<file path="src/rtl/dadda_pkg.sv">
// dadda_pkg
// Shared constants and the compile-time Dadda reduction schedule for the
// 8x8 unsigned multiplier.
//   MUL_W    : operand width
//   PROD_W   : product width (2*MUL_W), also the number of bit columns
//   MAX_H    : tallest partial-product column, which sizes the column arrays
//   dadda_d  : height limit that a given reduction stage reduces to
//   sched    : per stage and column, the incoming height or the FA/HA count
package dadda_pkg;

  localparam int MUL_W    = 8;
  localparam int PROD_W   = 2 * MUL_W;
  localparam int MAX_H    = MUL_W;
  localparam int N_STAGES = 4;

  // Selectors for sched()
  localparam int SCH_H  = 0;
  localparam int SCH_FA = 1;
  localparam int SCH_HA = 2;

  // Height limits of the four stages: 6, 4, 3, 2
  function automatic int dadda_d(input int s);
    case (s)
      0:       return 6;
      1:       return 4;
      2:       return 3;
      default: return 2;
    endcase
  endfunction

  // Partial-product column heights: 1,2,..,8,..,2,1 (column 15 is empty)
  function automatic int pp_height(input int c);
    if (c < MUL_W)           return c + 1;
    else if (c < PROD_W - 1) return PROD_W - 1 - c;
    else                     return 0;
  endfunction

  // Replays the reduction from the partial products up to stage s and
  // returns, for column c of that stage, its input height or the number of
  // full/half adders placed there. Columns are walked LSB first so that the
  // carries arriving from column c-1 count toward the height of column c.
  // Only the excess above the limit is removed: each FA removes two bits,
  // and a single leftover bit of excess costs one HA.
  function automatic int sched(input int s, input int c, input int what);
    int h  [PROD_W];
    int nh [PROD_W];
    int cin, e, fa, ha;
    for (int col = 0; col < PROD_W; col++) h[col] = pp_height(col);
    for (int st = 0; st <= s; st++) begin
      cin = 0;
      for (int col = 0; col < PROD_W; col++) begin
        if (st == s && col == c) begin
          e  = h[col] + cin - dadda_d(st);
          fa = (e > 0) ? e / 2 : 0;
          ha = (e > 0) ? e % 2 : 0;
          if (what == SCH_H)  return h[col];
          if (what == SCH_FA) return fa;
          return ha;
        end
        e       = h[col] + cin - dadda_d(st);
        fa      = (e > 0) ? e / 2 : 0;
        ha      = (e > 0) ? e % 2 : 0;
        nh[col] = h[col] - 2 * fa - ha + cin;
        cin     = fa + ha;
      end
      h = nh;
    end
    return 0;
  endfunction

endpackage

</file>
<file path="src/rtl/dadda_fa.sv">
// dadda_fa
// Full adder (3:2 compressor).
//   x, y, cin : input bits of equal weight
//   sum       : result bit, same weight
//   cout      : carry bit, next weight up
module dadda_fa (
  input  logic x,
  input  logic y,
  input  logic cin,
  output logic sum,
  output logic cout
);

  assign sum  = x ^ y ^ cin;
  assign cout = (x & y) | (cin & (x ^ y));

endmodule

</file>
<file path="src/rtl/dadda_ha.sv">
// dadda_ha
// Half adder (2:2 compressor).
//   x, y : input bits of equal weight
//   sum  : result bit, same weight
//   cout : carry bit, next weight up
module dadda_ha (
  input  logic x,
  input  logic y,
  output logic sum,
  output logic cout
);

  assign sum  = x ^ y;
  assign cout = x & y;

endmodule

</file>
<file path="src/rtl/dadda_stage.sv">
// dadda_stage
// One Dadda reduction stage. The FA/HA count of every column comes from the
// compile-time schedule in dadda_pkg, so each stage instance elaborates
// exactly the adders that its height limit needs.
//   STAGE : stage index 0..3 (height limits 6, 4, 3, 2)
//   col_i : bit columns entering the stage, [column][bit], unused bits are 0
//   col_o : bit columns leaving the stage, same layout
// Output column layout: untouched bits first, then this column's FA sums,
// then HA sums, then carries arriving from the column below.
module dadda_stage
  import dadda_pkg::*;
#(
  parameter int STAGE = 0
) (
  input  logic [PROD_W-1:0][MAX_H-1:0] col_i,
  output logic [PROD_W-1:0][MAX_H-1:0] col_o
);

  // Carries produced in each column: FA carries first, then the HA carry
  logic [PROD_W-1:0][MAX_H-1:0] cy;

  for (genvar gc = 0; gc < PROD_W; gc++) begin : g_col
    localparam int H     = sched(STAGE, gc, SCH_H);
    localparam int FA    = sched(STAGE, gc, SCH_FA);
    localparam int HA    = sched(STAGE, gc, SCH_HA);
    localparam int USED  = 3 * FA + 2 * HA;
    localparam int PASS  = H - USED;
    localparam int CIN_N = (gc > 0) ? sched(STAGE, gc - 1, SCH_FA) + sched(STAGE, gc - 1, SCH_HA) : 0;
    localparam int OUT_H = PASS + FA + HA + CIN_N;

    for (genvar gk = 0; gk < FA; gk++) begin : g_fa
      dadda_fa u_fa (
        .x   (col_i[gc][3*gk]),
        .y   (col_i[gc][3*gk+1]),
        .cin (col_i[gc][3*gk+2]),
        .sum (col_o[gc][PASS+gk]),
        .cout(cy[gc][gk])
      );
    end

    for (genvar gk = 0; gk < HA; gk++) begin : g_ha
      dadda_ha u_ha (
        .x   (col_i[gc][3*FA+2*gk]),
        .y   (col_i[gc][3*FA+2*gk+1]),
        .sum (col_o[gc][PASS+FA+gk]),
        .cout(cy[gc][FA+gk])
      );
    end

    // Bits above the adders' inputs pass straight through
    for (genvar gp = 0; gp < PASS; gp++) begin : g_pass
      assign col_o[gc][gp] = col_i[gc][USED+gp];
    end

    for (genvar gj = 0; gj < CIN_N; gj++) begin : g_cin
      assign col_o[gc][PASS+FA+HA+gj] = cy[gc-1][gj];
    end

    for (genvar gz = OUT_H; gz < MAX_H; gz++) begin : g_zo
      assign col_o[gc][gz] = 1'b0;
    end

    for (genvar gz = FA + HA; gz < MAX_H; gz++) begin : g_zc
      assign cy[gc][gz] = 1'b0;
    end
  end

  // Empty slots of the column arrays are intentionally left unread
  logic unused_bits;
  assign unused_bits = ^{col_i, cy};

endmodule

</file>
<file path="src/rtl/dadda_mul_8x8.sv">
// dadda_mul_8x8
// Unsigned 8x8 multiplier: AND-array partial products, four-stage Dadda
// reduction (limits 6, 4, 3, 2) and a final 16-bit carry-propagate adder.
//   clock   : clocks out_q only
//   reset_n : asynchronous active-low reset, clears out_q
//   a, b    : unsigned operands
//   out     : combinational product a*b
//   out_q   : out registered on the rising edge of clock
module dadda_mul_8x8
  import dadda_pkg::*;
#(
  parameter int WIDTH = MUL_W
) (
  input  logic               clock,
  input  logic               reset_n,
  input  logic [WIDTH-1:0]   a,
  input  logic [WIDTH-1:0]   b,
  output logic [2*WIDTH-1:0] out,
  output logic [2*WIDTH-1:0] out_q
);

  logic [PROD_W-1:0][MAX_H-1:0] t0, t1, t2, t3, t4;
  logic [PROD_W-1:0]            row0, row1;

  // pp[i][j] lands in column i+j; within a column bits are packed by i,
  // starting from the smallest i that can reach that column.
  for (genvar gi = 0; gi < WIDTH; gi++) begin : g_ppa
    for (genvar gj = 0; gj < WIDTH; gj++) begin : g_ppb
      localparam int C  = gi + gj;
      localparam int LO = (C >= WIDTH) ? C - WIDTH + 1 : 0;
      assign t0[C][gi-LO] = a[gi] & b[gj];
    end
  end

  for (genvar gc = 0; gc < PROD_W; gc++) begin : g_ppz
    localparam int PH = pp_height(gc);
    for (genvar gk = PH; gk < MAX_H; gk++) begin : g_z
      assign t0[gc][gk] = 1'b0;
    end
  end

  dadda_stage #(.STAGE(0)) u_st0 (.col_i(t0), .col_o(t1));
  dadda_stage #(.STAGE(1)) u_st1 (.col_i(t1), .col_o(t2));
  dadda_stage #(.STAGE(2)) u_st2 (.col_i(t2), .col_o(t3));
  dadda_stage #(.STAGE(3)) u_st3 (.col_i(t3), .col_o(t4));

  // At most two bits remain per column; gather them into two addend rows
  for (genvar gc = 0; gc < PROD_W; gc++) begin : g_rows
    assign row0[gc] = t4[gc][0];
    assign row1[gc] = t4[gc][1];
  end

  // The sum can never exceed 16 bits, so the carry out is simply dropped
  assign out = row0 + row1;

  logic unused_t4;
  assign unused_t4 = ^t4;

  always_ff @(posedge clock or negedge reset_n) begin
    if (!reset_n) out_q <= '0;
    else          out_q <= out;
  end

endmodule

</file>
<file path="config.mk">
export PLATFORM = asap7
export DESIGN_NAME = dadda_mul_8x8
export DESIGN_NICKNAME = d
export VERILOG_FILES = /design/src/rtl/dadda_pkg.sv /design/src/rtl/dadda_fa.sv /design/src/rtl/dadda_ha.sv /design/src/rtl/dadda_stage.sv /design/src/rtl/dadda_mul_8x8.sv
export SDC_FILE = /design/constraint.sdc
export NUM_CORES = 1
export LEC_CHECK = 0
export ABC_AREA = 1
export BUFFER_PORTS_ARGS = -buffer_cell BUFx2_ASAP7_75t_R
export CAP_MARGIN = 20
export CORE_UTILIZATION = 59
export CORNER = TC
export CTS_BUF_LIST = BUFx8_ASAP7_75t_R
export DETAILED_ROUTE_END_ITERATION = 12
export PLACE_DENSITY_LB_ADDON = 0.08
export SLEW_MARGIN = 20
export SYNTH_ARGS = -nofsm -noshare
export SYNTH_HDL_FRONTEND = slang
export SYNTH_SLANG_ARGS = --single-unit
</file>
<file path="constraint.sdc">
# times in ps, capacitances in fF
create_clock -name clock -period 795 [get_ports clock]
set_input_delay 119.25 -clock clock [delete_from_list [all_inputs] [get_ports clock]]
set_output_delay 119.25 -clock clock [all_outputs]
set_load 1 [all_outputs]
</file>
==> results of run 1 <==
[kinds of logic after synthesis]
family,count (synthesis)
compound gates,32
simple gates,106
other cells,1
fa+ha+maj,31
buf+inv,80
xor+xnor,40
flops,16
[metrics by stage]
stage          hold WS [ps]  power [mW]  std cells
3_3_place_gp            128       0.237        415
2_1_floorplan          98.1       0.194        321
5_1_grt                81.9       0.273        419
3_5_place_dp            129       0.239        415
4_1_cts                81.5       0.263        419
6_report               80.8       0.260        419
[routing by layer]
layer  track usage (%)  up-vias  part of all wire, %
M6                   0        0                    0
M4                1.34       25                  6.9
M1                   -      926                    -
M5                2.18        0                  3.6
M2                17.2     1245                   41
M3                14.6      112                   49
M7                   0        -                    0
[Yosys cell counts (all sizes together)]
cell        n
AND2       63
AND3        1
AO21       13
AO32        8
AOI21       5
BUF        12
DFFASRHQN  16
FA         30
INV        68
MAJ         1
NAND2      21
NAND3       2
NOR2       17
NOR3        1
OA21        2
OAI21       4
OR2         1
TIEHI       1
XNOR2       2
XOR2       38
[report_power, final]
part	switching (mW)	internal [mW]	total, mW
combinational	0.0968	0.0980	0.195
clock	0.00749	0.0170	0.0245
sequential	0.00254	0.0384	0.0409
total	0.107	0.153	0.260
[worst min-delay path by stage]
stage | slack (ps) | endpoint | from | cells after the start
floorplan | 98 | out_q[0] | reset_n | 0
global placement | 128 | out_q[13] | reset_n | 1
detailed placement | 129 | out_q[13] | reset_n | 1
CTS | 82 | out_q[13] | reset_n | 1
global route | 82 | out_q[13] | reset_n | 1
finish | 81 | out_q[15] | reset_n | 1
[layout make-up]
class                   count  area [um2]
repair buffers             50        3.66
well taps                  56        1.63
fillers                   339        17.4
clock buffers               4       0.700
inverters                  68        3.00
flip-flops and latches     16        6.07
multi-input cells         209        25.6
tie cells                  16       0.700
==> metrics.json, run 1 <==
{
  "yosys": {
    "synth_area_um2": 35.9,
    "synthDistinctLibCells": 24,
    "post_synth_fa_ha_maj_area_fraction_pct": 17.4,
    "syn_avg_cell_area_um2": 0.117,
    "fraction_of_post_synthesis_cell_area_in_the_top_cell_type_by_area_pct": 17.0,
    "synth.yosys.seq_area_share_pct": 16.9,
    "synth_simple_gate_area_share_pct": 26.7,
    "combinational_family_with_the_most_area_after_synthesis": "simple AND/OR/NAND/NOR gates",
    "synth.area.top_cells": "FAx1_ASAP7_75t_R 17%, DFFASRHQNx1_ASAP7_75t_R 17%, XOR2x2_ASAP7_75t_R 16%",
    "synthXorXnorAreaFrac_pct": 18.0,
    "ys_seq_elements": 16,
    "netlist_instances": 306,
    "yosys_warnings": 1,
    "synth_top_area_cell": "FAx1_ASAP7_75t_R",
    "synth_compound_area_share_pct": 9.25
  },
  "route": {
    "m4RoutedLength_um": 36,
    "wl_m3_um": 255,
    "vias_per_cell": 5.51,
    "drt_drc_violations_left": 0,
    "wirelength_um": 525,
    "first_iter_violations": 70,
    "post_route_antenna_net_violation_count": 0,
    "drt_pre_antenna_iters": 4,
    "vias": 2308,
    "m2Wirelength_um": 214,
    "detail_route.wl_per_cell_um": 1.25
  },
  "timing": {
    "final_critical_path_setup_slack_ps": 44.3,
    "final_period_minus_worst_setup_slack_ps": 751,
    "fin_setup_tns_ps": 0,
    "finalHoldViolCount": 0,
    "fmaxAchievable_mhz": 1330,
    "max_slew.worst_pin.slew_ps": 72.4,
    "slew_viol_final": 0,
    "final_worst_path_cycle_share_pct": 94.4,
    "timing.slew.headroom_pct": 77.4,
    "rsz_0062_raised_after_global_routing": "no",
    "final_setup_violations": 0
  },
  "clocking": {
    "htree_num_levels": 1,
    "ctsRootBufferMaster": "BUFx8_ASAP7_75t_R",
    "clk_transition_reported_paths_ps": 13,
    "cts_inserted_buffers": 3,
    "cts_resized": 0,
    "postCtsSetupBuffers": 0,
    "tritoncts": "built",
    "ctsLongestPathBuffers": 2,
    "holdBufCountCts": 0,
    "cts_sinks": 16
  },
  "die": {
    "initial_utilization_pct": 61.1,
    "die_height_um": 9.80,
    "dieWidth_um": 9.80,
    "placementRows": 28,
    "die-area_um2": 96.1,
    "core_area_um2": 58.8,
    "io_pins": 50
  },
  "setup_path": {
    "critPathRequiredTime_ps": 676,
    "timing.critical_path.from": "b[6]",
    "crit_path_cell_trace": "BUFx2, AND2x2, FAx1, INVx1, FAx1, INVx1, FAx1, INVx1, FAx1, NOR2x1, INVx1, NAND2x1, INVx2, NAND2x1, INVx1, AO21x1, AOI21x1, NAND2x1, XOR2x1, BUFx2",
    "worst_path_max_delay_cell": "FAx1_ASAP7_75t_R",
    "path_common_cell": "INVx1_ASAP7_75t_R",
    "path_depth": 20,
    "path_delay_family": "adder cells",
    "criticalPathCategory": "primary input to output port",
    "cp_max_fo": 8,
    "critical_path.endpoint_type": "output port",
    "timing.critical_path.buf_inv": 8,
    "startpoint_type": "primary input",
    "cp.arrival_ps": 631,
    "setup.worst_path.end": "out[13]",
    "crit_path_max_incr_delay_ps": 66
  },
  "layout": {
    "most-common-layout-cells": "66 x INVx1_ASAP7_75t_R, 63 x AND2x2_ASAP7_75t_R, 49 x BUFx2_ASAP7_75t_R",
    "post-route-cell-area_um2": 41.4,
    "final_common_cell": "INVx1_ASAP7_75t_R",
    "num_antenna_cells": 0,
    "biggestRegsByFlops": "out_q: 16 flops",
    "layout.nets": 412,
    "largest_register_ffs": 16,
    "largest_register": "out_q",
    "syn_to_final_growth_pct": 15.3,
    "post_route_cells_drive_above_1_share_pct": 44.6,
    "finish.utilization_pct": 70.4
  },
  "global_routing": {
    "first_global_vias": 2266,
    "grt_start_max_net_pins": 17,
    "grt_first_pass_wirelength_um": 955,
    "globalRouteTotalUtil_pct": 7.27,
    "gr-total-overflow": 0
  },
  "min_path": {
    "min_path_type": "primary input to asynchronous set/reset pin"
  },
  "placement": {
    "place.gp.congestion": 0.562,
    "post_dp_cell_area_um2": 40.7,
    "dp_hpwl_um": 489,
    "pre_cts_slack_ps": 45.3,
    "io_buffer_count": 49
  },
  "status": {
    "outcome": "finished clean"
  },
  "power_and_ir_drop": {
    "vdd_drop_max_mv": 1.82,
    "power_per_cell_area_nw_per_um2": 6280,
    "leakage_power_total_nw": 28.4
  },
  "run": {
    "maxCapViolations": 0
  }
}
(Power assumes the default switching activity.)
==> run 2: changes to the inputs <==
BUFFER_PORTS_ARGS = not set   (was -buffer_cell BUFx2_ASAP7_75t_R)
CORE_UTILIZATION = 65   (was 59)
DONT_BUFFER_PORTS = 1   (was not set)
==> metrics.json, run 2 (synthesized netlist as in run 1, its figures left out) <==
{
  "status": {
    "outcome": {"value": "finished clean", "change": "unchanged"}
  },
  "timing": {
    "timing.slew.headroom": {"value": 72.8, "unit": "%", "change": "was 77.4%"},
    "rsz_0062_raised_after_global_routing": {"value": "no", "change": "unchanged"},
    "final_period_minus_worst_setup_slack": {"value": 695, "unit": "ps", "change": "was 751 ps"},
    "fin_setup_tns": {"value": 0, "unit": "ps", "change": "unchanged"},
    "slew_viol_final": {"value": 0, "change": "unchanged"},
    "final_setup_violations": {"value": 0, "change": "unchanged"},
    "max_slew.worst_pin.slew": {"value": 86.9, "unit": "ps", "change": "was 72.4 ps"},
    "fmaxAchievable": {"value": 1440, "unit": "MHz", "change": "was 1330 MHz"},
    "finalHoldViolCount": {"value": 0, "change": "unchanged"},
    "final_worst_path_cycle_share": {"value": 87.5, "unit": "%", "change": "was 94.4%"}
  },
  "power_and_ir_drop": {
    "leakage_power_total": {"value": 24.6, "unit": "nW", "change": "was 28.4 nW"},
    "vdd_drop_max": {"value": 1.28, "unit": "mV", "change": "was 1.82 mV"},
    "power_per_cell_area": {"value": 5860, "unit": "nW/um2", "change": "was 6280 nW/um2"}
  },
  "layout": {
    "fillcell_total": {"value": 324, "change": "was 339"},
    "finish.utilization": {"value": 69.6, "unit": "%", "change": "was 70.4%"},
    "largest_register": {"value": "out_q", "change": "unchanged"},
    "final_common_cell": {"value": "INVx1_ASAP7_75t_R", "change": "unchanged"},
    "post-route-cell-area": {"value": 37.5, "unit": "um2", "change": "was 41.4 um2"},
    "most-common-layout-cells": {"value": "66 x INVx1_ASAP7_75t_R, 63 x AND2x2_ASAP7_75t_R, 35 x XOR2x2_ASAP7_75t_R", "change": "was 66 x INVx1_ASAP7_75t_R, 63 x AND2x2_ASAP7_75t_R, 49 x BUFx2_ASAP7_75t_R"},
    "post_route_cells_drive_above_1_share": {"value": 35.6, "unit": "%", "change": "was 44.6%"},
    "largest_register_ffs": {"value": 16, "change": "unchanged"},
    "num_antenna_cells": {"value": 0, "change": "unchanged"},
    "syn_to_final_growth": {"value": 4.42, "unit": "%", "change": "was 15.3%"},
    "layout.nets": {"value": 362, "change": "was 412"},
    "biggestRegsByFlops": {"value": "out_q: 16 flops", "change": "unchanged"}
  },
  "global_routing": {
    "grt_first_pass_wirelength": {"value": 887, "unit": "um", "change": "was 955 um"},
    "gr-total-overflow": {"value": 0, "change": "unchanged"},
    "globalRouteTotalUtil": {"value": 7.59, "unit": "%", "change": "was 7.27%"},
    "first_global_vias": {"value": 2116, "change": "was 2266"},
    "grt_start_max_net_pins": {"value": 17, "change": "unchanged"}
  },
  "setup_path": {
    "criticalPathCategory": {"value": "primary input to output port", "change": "unchanged"},
    "critPathRequiredTime": {"value": 676, "unit": "ps", "change": "about the same"},
    "crit_path_cell_trace": {"value": "AND2x2, FAx1, INVx1, FAx1, INVx1, FAx1, INVx1, FAx1, NOR2x1, INVx1, NAND2x1, INVx2, NAND2x1, INVx1, AO21x1, AO21x1, XOR2x2", "change": "was BUFx2, AND2x2, FAx1, INVx1, FAx1, INVx1, FAx1, INVx1, FAx1, NOR2x1, INVx1, NAND2x1, INVx2, NAND2x1, INVx1, AO21x1, AOI21x1, NAND2x1, XOR2x1, BUFx2"},
    "worst_path_max_delay_cell": {"value": "FAx1_ASAP7_75t_R", "change": "unchanged"},
    "critical_path.endpoint_type": {"value": "output port", "change": "unchanged"},
    "startpoint_type": {"value": "primary input", "change": "unchanged"},
    "cp.arrival": {"value": 576, "unit": "ps", "change": "was 631 ps"},
    "path_delay_family": {"value": "adder cells", "change": "unchanged"},
    "cp_max_fo": {"value": 8, "change": "unchanged"},
    "crit_path_max_incr_delay": {"value": 67, "unit": "ps", "change": "was 66 ps"},
    "path_common_cell": {"value": "INVx1_ASAP7_75t_R", "change": "unchanged"},
    "timing.critical_path.buf_inv": {"value": 6, "change": "was 8"}
  },
  "clocking": {
    "cts_inserted_buffers": {"value": 3, "change": "unchanged"},
    "holdBufCountCts": {"value": 0, "change": "unchanged"},
    "htree_num_levels": {"value": 1, "change": "unchanged"},
    "tritoncts": {"value": "built", "change": "unchanged"},
    "cts_resized": {"value": 0, "change": "unchanged"},
    "cts_sinks": {"value": 16, "change": "unchanged"},
    "ctsRootBufferMaster": {"value": "BUFx8_ASAP7_75t_R", "change": "unchanged"},
    "clk_transition_reported_paths": {"value": 13, "unit": "ps", "change": "about the same"},
    "postCtsSetupBuffers": {"value": 0, "change": "unchanged"},
    "ctsLongestPathBuffers": {"value": 2, "change": "unchanged"}
  },
  "placement": {
    "post_dp_cell_area": {"value": 37.0, "unit": "um2", "change": "was 40.7 um2"},
    "dp_hpwl": {"value": 481, "unit": "um", "change": "was 489 um"},
    "place.gp.congestion": {"value": 0.519, "change": "was 0.562"},
    "io_buffer_count": {"value": 0, "change": "was 49"}
  },
  "route": {
    "drt_pre_antenna_iters": {"value": 2, "change": "was 4"},
    "vias": {"value": 2180, "change": "was 2308"},
    "first_iter_violations": {"value": 45, "change": "was 70"},
    "detail_route.wl_per_cell": {"value": 1.40, "unit": "um", "change": "was 1.25 um"},
    "m4RoutedLength": {"value": 71, "unit": "um", "change": "was 36 um"},
    "topRoutingLayerUsed": {"value": "M5", "change": "unchanged"},
    "vias_per_cell": {"value": 5.96, "change": "was 5.51"},
    "wirelength": {"value": 513, "unit": "um", "change": "was 525 um"},
    "drt_drc_violations_left": {"value": 0, "change": "unchanged"},
    "post_route_antenna_net_violation_count": {"value": 0, "change": "unchanged"},
    "m2Wirelength": {"value": 172, "unit": "um", "change": "was 214 um"},
    "wl_m3": {"value": 248, "unit": "um", "change": "was 255 um"}
  },
  "die": {
    "placementRows": {"value": 27, "change": "was 28"},
    "die-area": {"value": 89.0, "unit": "um2", "change": "was 96.1 um2"},
    "io_pins": {"value": 50, "change": "unchanged"},
    "initial_utilization": {"value": 66.6, "unit": "%", "change": "was 61.1%"},
    "core_area": {"value": 53.9, "unit": "um2", "change": "was 58.8 um2"},
    "dieWidth": {"value": 9.43, "unit": "um", "change": "was 9.80 um"},
    "die_height": {"value": 9.43, "unit": "um", "change": "was 9.80 um"}
  },
  "run": {
    "maxCapViolations": {"value": 0, "change": "unchanged"}
  },
  "min_path": {
    "min_path_type": {"value": "primary input to asynchronous set/reset pin", "change": "unchanged"}
  }
}
## run 2: cell types whose count changed in the layout (fill, tap and decap cells not counted), sizes merged
cell / previous run / this run
BUF: 54 / 3
## run 2: routing by layer
layer  up-vias  track usage [%]
M2        1195             15.9
M7           -                0
M3         140             15.8
M4          22             2.96
M1         823                -
M5           0             2.17
M6           0                0
## run 2: report_power, final
group | internal, mW | total [mW] | switching [mW]
clock network | 0.0128 | 0.0197 | 0.00688
registers | 0.0384 | 0.0410 | 0.00256
logic | 0.0733 | 0.159 | 0.0860
total | 0.124 | 0.220 | 0.0954
## run 2: stage by stage
stage               setup slack (ps)  total power, mW  hold WS (ps)  instances
floorplan                       93.9            0.194          98.1        321
global route                    73.2            0.231          50.2        366
finish                          99.5            0.220          51.3        366
detailed placement              95.7            0.203          98.4        363
global placement                 105            0.201          98.4        363
CTS                             96.7            0.222          51.4        366
## run 2: how the worst max path moves through the flow
stage	from	to	slack, ps	depth (start not counted)
floorplan	a[1]	out[11]	94	18
global placement	a[1]	out[11]	105	17
detailed placement	a[1]	out[11]	96	17
CTS	a[1]	out[11]	97	17
global route	b[5]	out[11]	73	17
finish	a[1]	out[11]	100	17
## run 2: cell type report
| type | count | area, um2 | share of cell area (%) |
|---|---|---|---|
| Multi-Input combinational cell | 209 | 25.6 | 68.4 |
| Sequential cell | 16 | 6.07 | 16.2 |
| Inverter | 68 | 3.00 | 8.01 |
| Tap cell | 54 | 1.57 | 4.20 |
| Tie cell | 16 | 0.700 | 1.87 |
| Clock buffer | 3 | 0.525 | 1.40 |
==> run 3: changes to the inputs <==
RECOVER_POWER = 50   (was not set)
clock period = 826 ps   (was 795 ps; I/O delays follow)
==> metrics.json, run 3 (synthesized netlist as in run 1, its figures left out) <==
{
  "status": {
    "outcome": {"value": "finished clean", "change": "unchanged"}
  },
  "layout": {
    "finish.cell_count_without_fillers": {"value": 366, "change": "unchanged"},
    "post_route_cells_drive_above_1_share": {"value": 35.6, "unit": "%", "change": "unchanged"},
    "biggestRegsByFlops": {"value": "out_q: 16 flops", "change": "unchanged"},
    "syn_to_final_growth": {"value": 4.42, "unit": "%", "change": "unchanged"},
    "fillcell_total": {"value": 322, "change": "was 324"},
    "num_antenna_cells": {"value": 0, "change": "unchanged"},
    "largest_register": {"value": "out_q", "change": "unchanged"},
    "final_common_cell": {"value": "INVx1_ASAP7_75t_R", "change": "unchanged"},
    "layout.nets": {"value": 362, "change": "unchanged"},
    "most-common-layout-cells": {"value": "66 x INVx1_ASAP7_75t_R, 63 x AND2x2_ASAP7_75t_R, 35 x XOR2x2_ASAP7_75t_R", "change": "unchanged"},
    "largest_register_ffs": {"value": 16, "change": "unchanged"}
  },
  "power_and_ir_drop": {
    "power_per_cell_area": {"value": 5660, "unit": "nW/um2", "change": "was 5860 nW/um2"},
    "vdd_drop_max": {"value": 1.34, "unit": "mV", "change": "was 1.28 mV"},
    "share_seq_of_total_power": {"value": 18.6, "unit": "%", "change": "about the same"},
    "power.share.combinational": {"value": 72.5, "unit": "%", "change": "was 72.4%"},
    "p_int": {"value": 120, "unit": "uW", "change": "was 124 uW"},
    "share_clk_of_total_power": {"value": 9.0, "unit": "%", "change": "about the same"},
    "leakage_power_total": {"value": 24.6, "unit": "nW", "change": "unchanged"},
    "post-layout-total-power": {"value": 212, "unit": "uW", "change": "was 220 uW"},
    "power_switching": {"value": 92.4, "unit": "uW", "change": "was 95.4 uW"},
    "power.switching_fraction": {"value": 43.5, "unit": "%", "change": "was 43.4%"}
  },
  "placement": {
    "post-place-cells": {"value": 363, "change": "unchanged"},
    "pre_cts_slack": {"value": 114, "unit": "ps", "change": "was 95.7 ps"},
    "place.gp.congestion": {"value": 0.519, "change": "unchanged"},
    "dp_hpwl": {"value": 485, "unit": "um", "change": "was 481 um"},
    "io_buffer_count": {"value": 0, "change": "unchanged"}
  },
  "die": {
    "initial_utilization": {"value": 66.6, "unit": "%", "change": "unchanged"},
    "die-area": {"value": 89.0, "unit": "um2", "change": "unchanged"},
    "dieWidth": {"value": 9.43, "unit": "um", "change": "unchanged"},
    "core_area": {"value": 53.9, "unit": "um2", "change": "unchanged"},
    "die_height": {"value": 9.43, "unit": "um", "change": "unchanged"},
    "io_pins": {"value": 50, "change": "unchanged"},
    "placementRows": {"value": 27, "change": "unchanged"}
  },
  "route": {
    "vias_per_cell": {"value": 5.85, "change": "was 5.96"},
    "wirelength": {"value": 517, "unit": "um", "change": "was 513 um"},
    "first_iter_violations": {"value": 54, "change": "was 45"},
    "drt_drc_violations_left": {"value": 0, "change": "unchanged"},
    "vias": {"value": 2141, "change": "was 2180"},
    "m2Wirelength": {"value": 175, "unit": "um", "change": "was 172 um"},
    "detail_route.wl_per_cell": {"value": 1.41, "unit": "um", "change": "was 1.40 um"},
    "wl_m3": {"value": 252, "unit": "um", "change": "was 248 um"},
    "m4RoutedLength": {"value": 68, "unit": "um", "change": "was 71 um"},
    "drt_pre_antenna_iters": {"value": 3, "change": "was 2"},
    "post_route_antenna_net_violation_count": {"value": 0, "change": "unchanged"}
  },
  "setup_path": {
    "critical_path.endpoint_type": {"value": "output port", "change": "unchanged"},
    "setup.worst_path.end": {"value": "out[11]", "change": "unchanged"},
    "worst_path_max_delay_cell": {"value": "FAx1_ASAP7_75t_R", "change": "unchanged"},
    "crit_path_cell_trace": {"value": "AND2x2, FAx1, INVx1, FAx1, INVx1, FAx1, INVx1, FAx1, NOR2x1, INVx1, NAND2x1, INVx2, NAND2x1, INVx1, AO21x1, AO21x1, XOR2x2", "change": "unchanged"},
    "timing.critical_path.buf_inv": {"value": 6, "change": "unchanged"},
    "startpoint_type": {"value": "primary input", "change": "unchanged"},
    "path_common_cell": {"value": "INVx1_ASAP7_75t_R", "change": "unchanged"},
    "crit_path_max_incr_delay": {"value": 67, "unit": "ps", "change": "about the same"},
    "critPathRequiredTime": {"value": 702, "unit": "ps", "change": "was 676 ps"},
    "timing.critical_path.from": {"value": "a[1]", "change": "unchanged"},
    "cp.arrival": {"value": 585, "unit": "ps", "change": "was 576 ps"},
    "cp_max_fo": {"value": 8, "change": "unchanged"},
    "path_depth": {"value": 17, "change": "unchanged"},
    "path_delay_family": {"value": "adder cells", "change": "unchanged"},
    "criticalPathCategory": {"value": "primary input to output port", "change": "unchanged"}
  },
  "min_path": {
    "min_path_type": {"value": "primary input to asynchronous set/reset pin", "change": "unchanged"}
  },
  "clocking": {
    "cts_resized": {"value": 0, "change": "unchanged"},
    "postCtsSetupBuffers": {"value": 0, "change": "unchanged"},
    "ctsRootBufferMaster": {"value": "BUFx8_ASAP7_75t_R", "change": "unchanged"},
    "tritoncts": {"value": "built", "change": "unchanged"},
    "clk_transition_reported_paths": {"value": 13, "unit": "ps", "change": "about the same"},
    "htree_num_levels": {"value": 1, "change": "unchanged"},
    "cts_sinks": {"value": 16, "change": "unchanged"},
    "ctsLongestPathBuffers": {"value": 2, "change": "unchanged"},
    "holdBufCountCts": {"value": 0, "change": "unchanged"},
    "cts_inserted_buffers": {"value": 3, "change": "unchanged"}
  },
  "global_routing": {
    "globalRouteTotalUtil": {"value": 7.55, "unit": "%", "change": "was 7.59%"},
    "first_global_vias": {"value": 2109, "change": "was 2116"},
    "grt_first_pass_wirelength": {"value": 882, "unit": "um", "change": "was 887 um"},
    "gr-total-overflow": {"value": 0, "change": "unchanged"},
    "grt_start_max_net_pins": {"value": 17, "change": "unchanged"}
  },
  "timing": {
    "fmaxAchievable_mhz": 1410,
    "max_slew.worst_pin.slew": {"value": 86.9, "unit": "ps", "change": "about the same"},
    "final_period_minus_worst_setup_slack_ps": 709,
    "slew_viol_final": {"value": 0, "change": "unchanged"},
    "finalHoldViolCount": {"value": 0, "change": "unchanged"},
    "final_setup_violations": {"value": 0, "change": "unchanged"},
    "final_worst_path_cycle_share_pct": 85.8,
    "rsz_0062_raised_after_global_routing": {"value": "no", "change": "unchanged"},
    "timing.slew.headroom": {"value": 72.8, "unit": "%", "change": "about the same"},
    "fin_setup_tns": {"value": 0, "unit": "ps", "change": "unchanged"},
    "final_critical_path_setup_slack": {"value": 117, "unit": "ps", "change": "was 99.5 ps"},
    "holdWs": {"value": 55.9, "unit": "ps", "change": "was 51.3 ps"}
  },
  "run": {
    "maxCapViolations": {"value": 0, "change": "unchanged"}
  }
}
==> run 3: final cells by class <==
type,count,area (um2),share of cell area [%]
clock buffers,3,0.525,1.40
inverters,68,3.00,8.01
multi-input cells,209,25.6,68.4
flip-flops and latches,16,6.07,16.2
well taps,54,1.57,4.20
tie cells,16,0.700,1.87
==> run 3: worst min-delay path by stage <==
stage | to | slack [ps]
final | out_q[4] | 56
after global routing | out_q[4] | 55
after CTS | out_q[15] | 56
after detailed placement | out_q[13] | 103
after global placement | out_q[15] | 103
after floorplan | out_q[0] | 103
==> run 3: per-stage QoR <==
stage	utilization, %	area (um2)
final	69.6	37.5
after global routing	69.6	37.5
after CTS	69.6	37.5
after detailed placement	68.6	37.0
after global placement	68.6	37.0
after floorplan	-	36.6
==> run 3: power groups by stage <==
stage                     logic (mW)  clock network [mW]  registers, mW
final                          0.154              0.0190         0.0394
after global routing           0.162              0.0198         0.0399
after CTS                      0.156              0.0190         0.0395
after detailed placement       0.156                   0         0.0400
after global placement         0.154                   0         0.0398
after floorplan                0.147                   0         0.0397
==> run 3: metal layers <==
metal	track usage (%)	vias to the layer above	part of all wire [%]
M1	-	824	-
M2	15.4	1190	34
M3	16.0	104	49
M4	3.10	23	13
M5	2.13	0	3.9
M6	0	0	0
M7	0	-	0
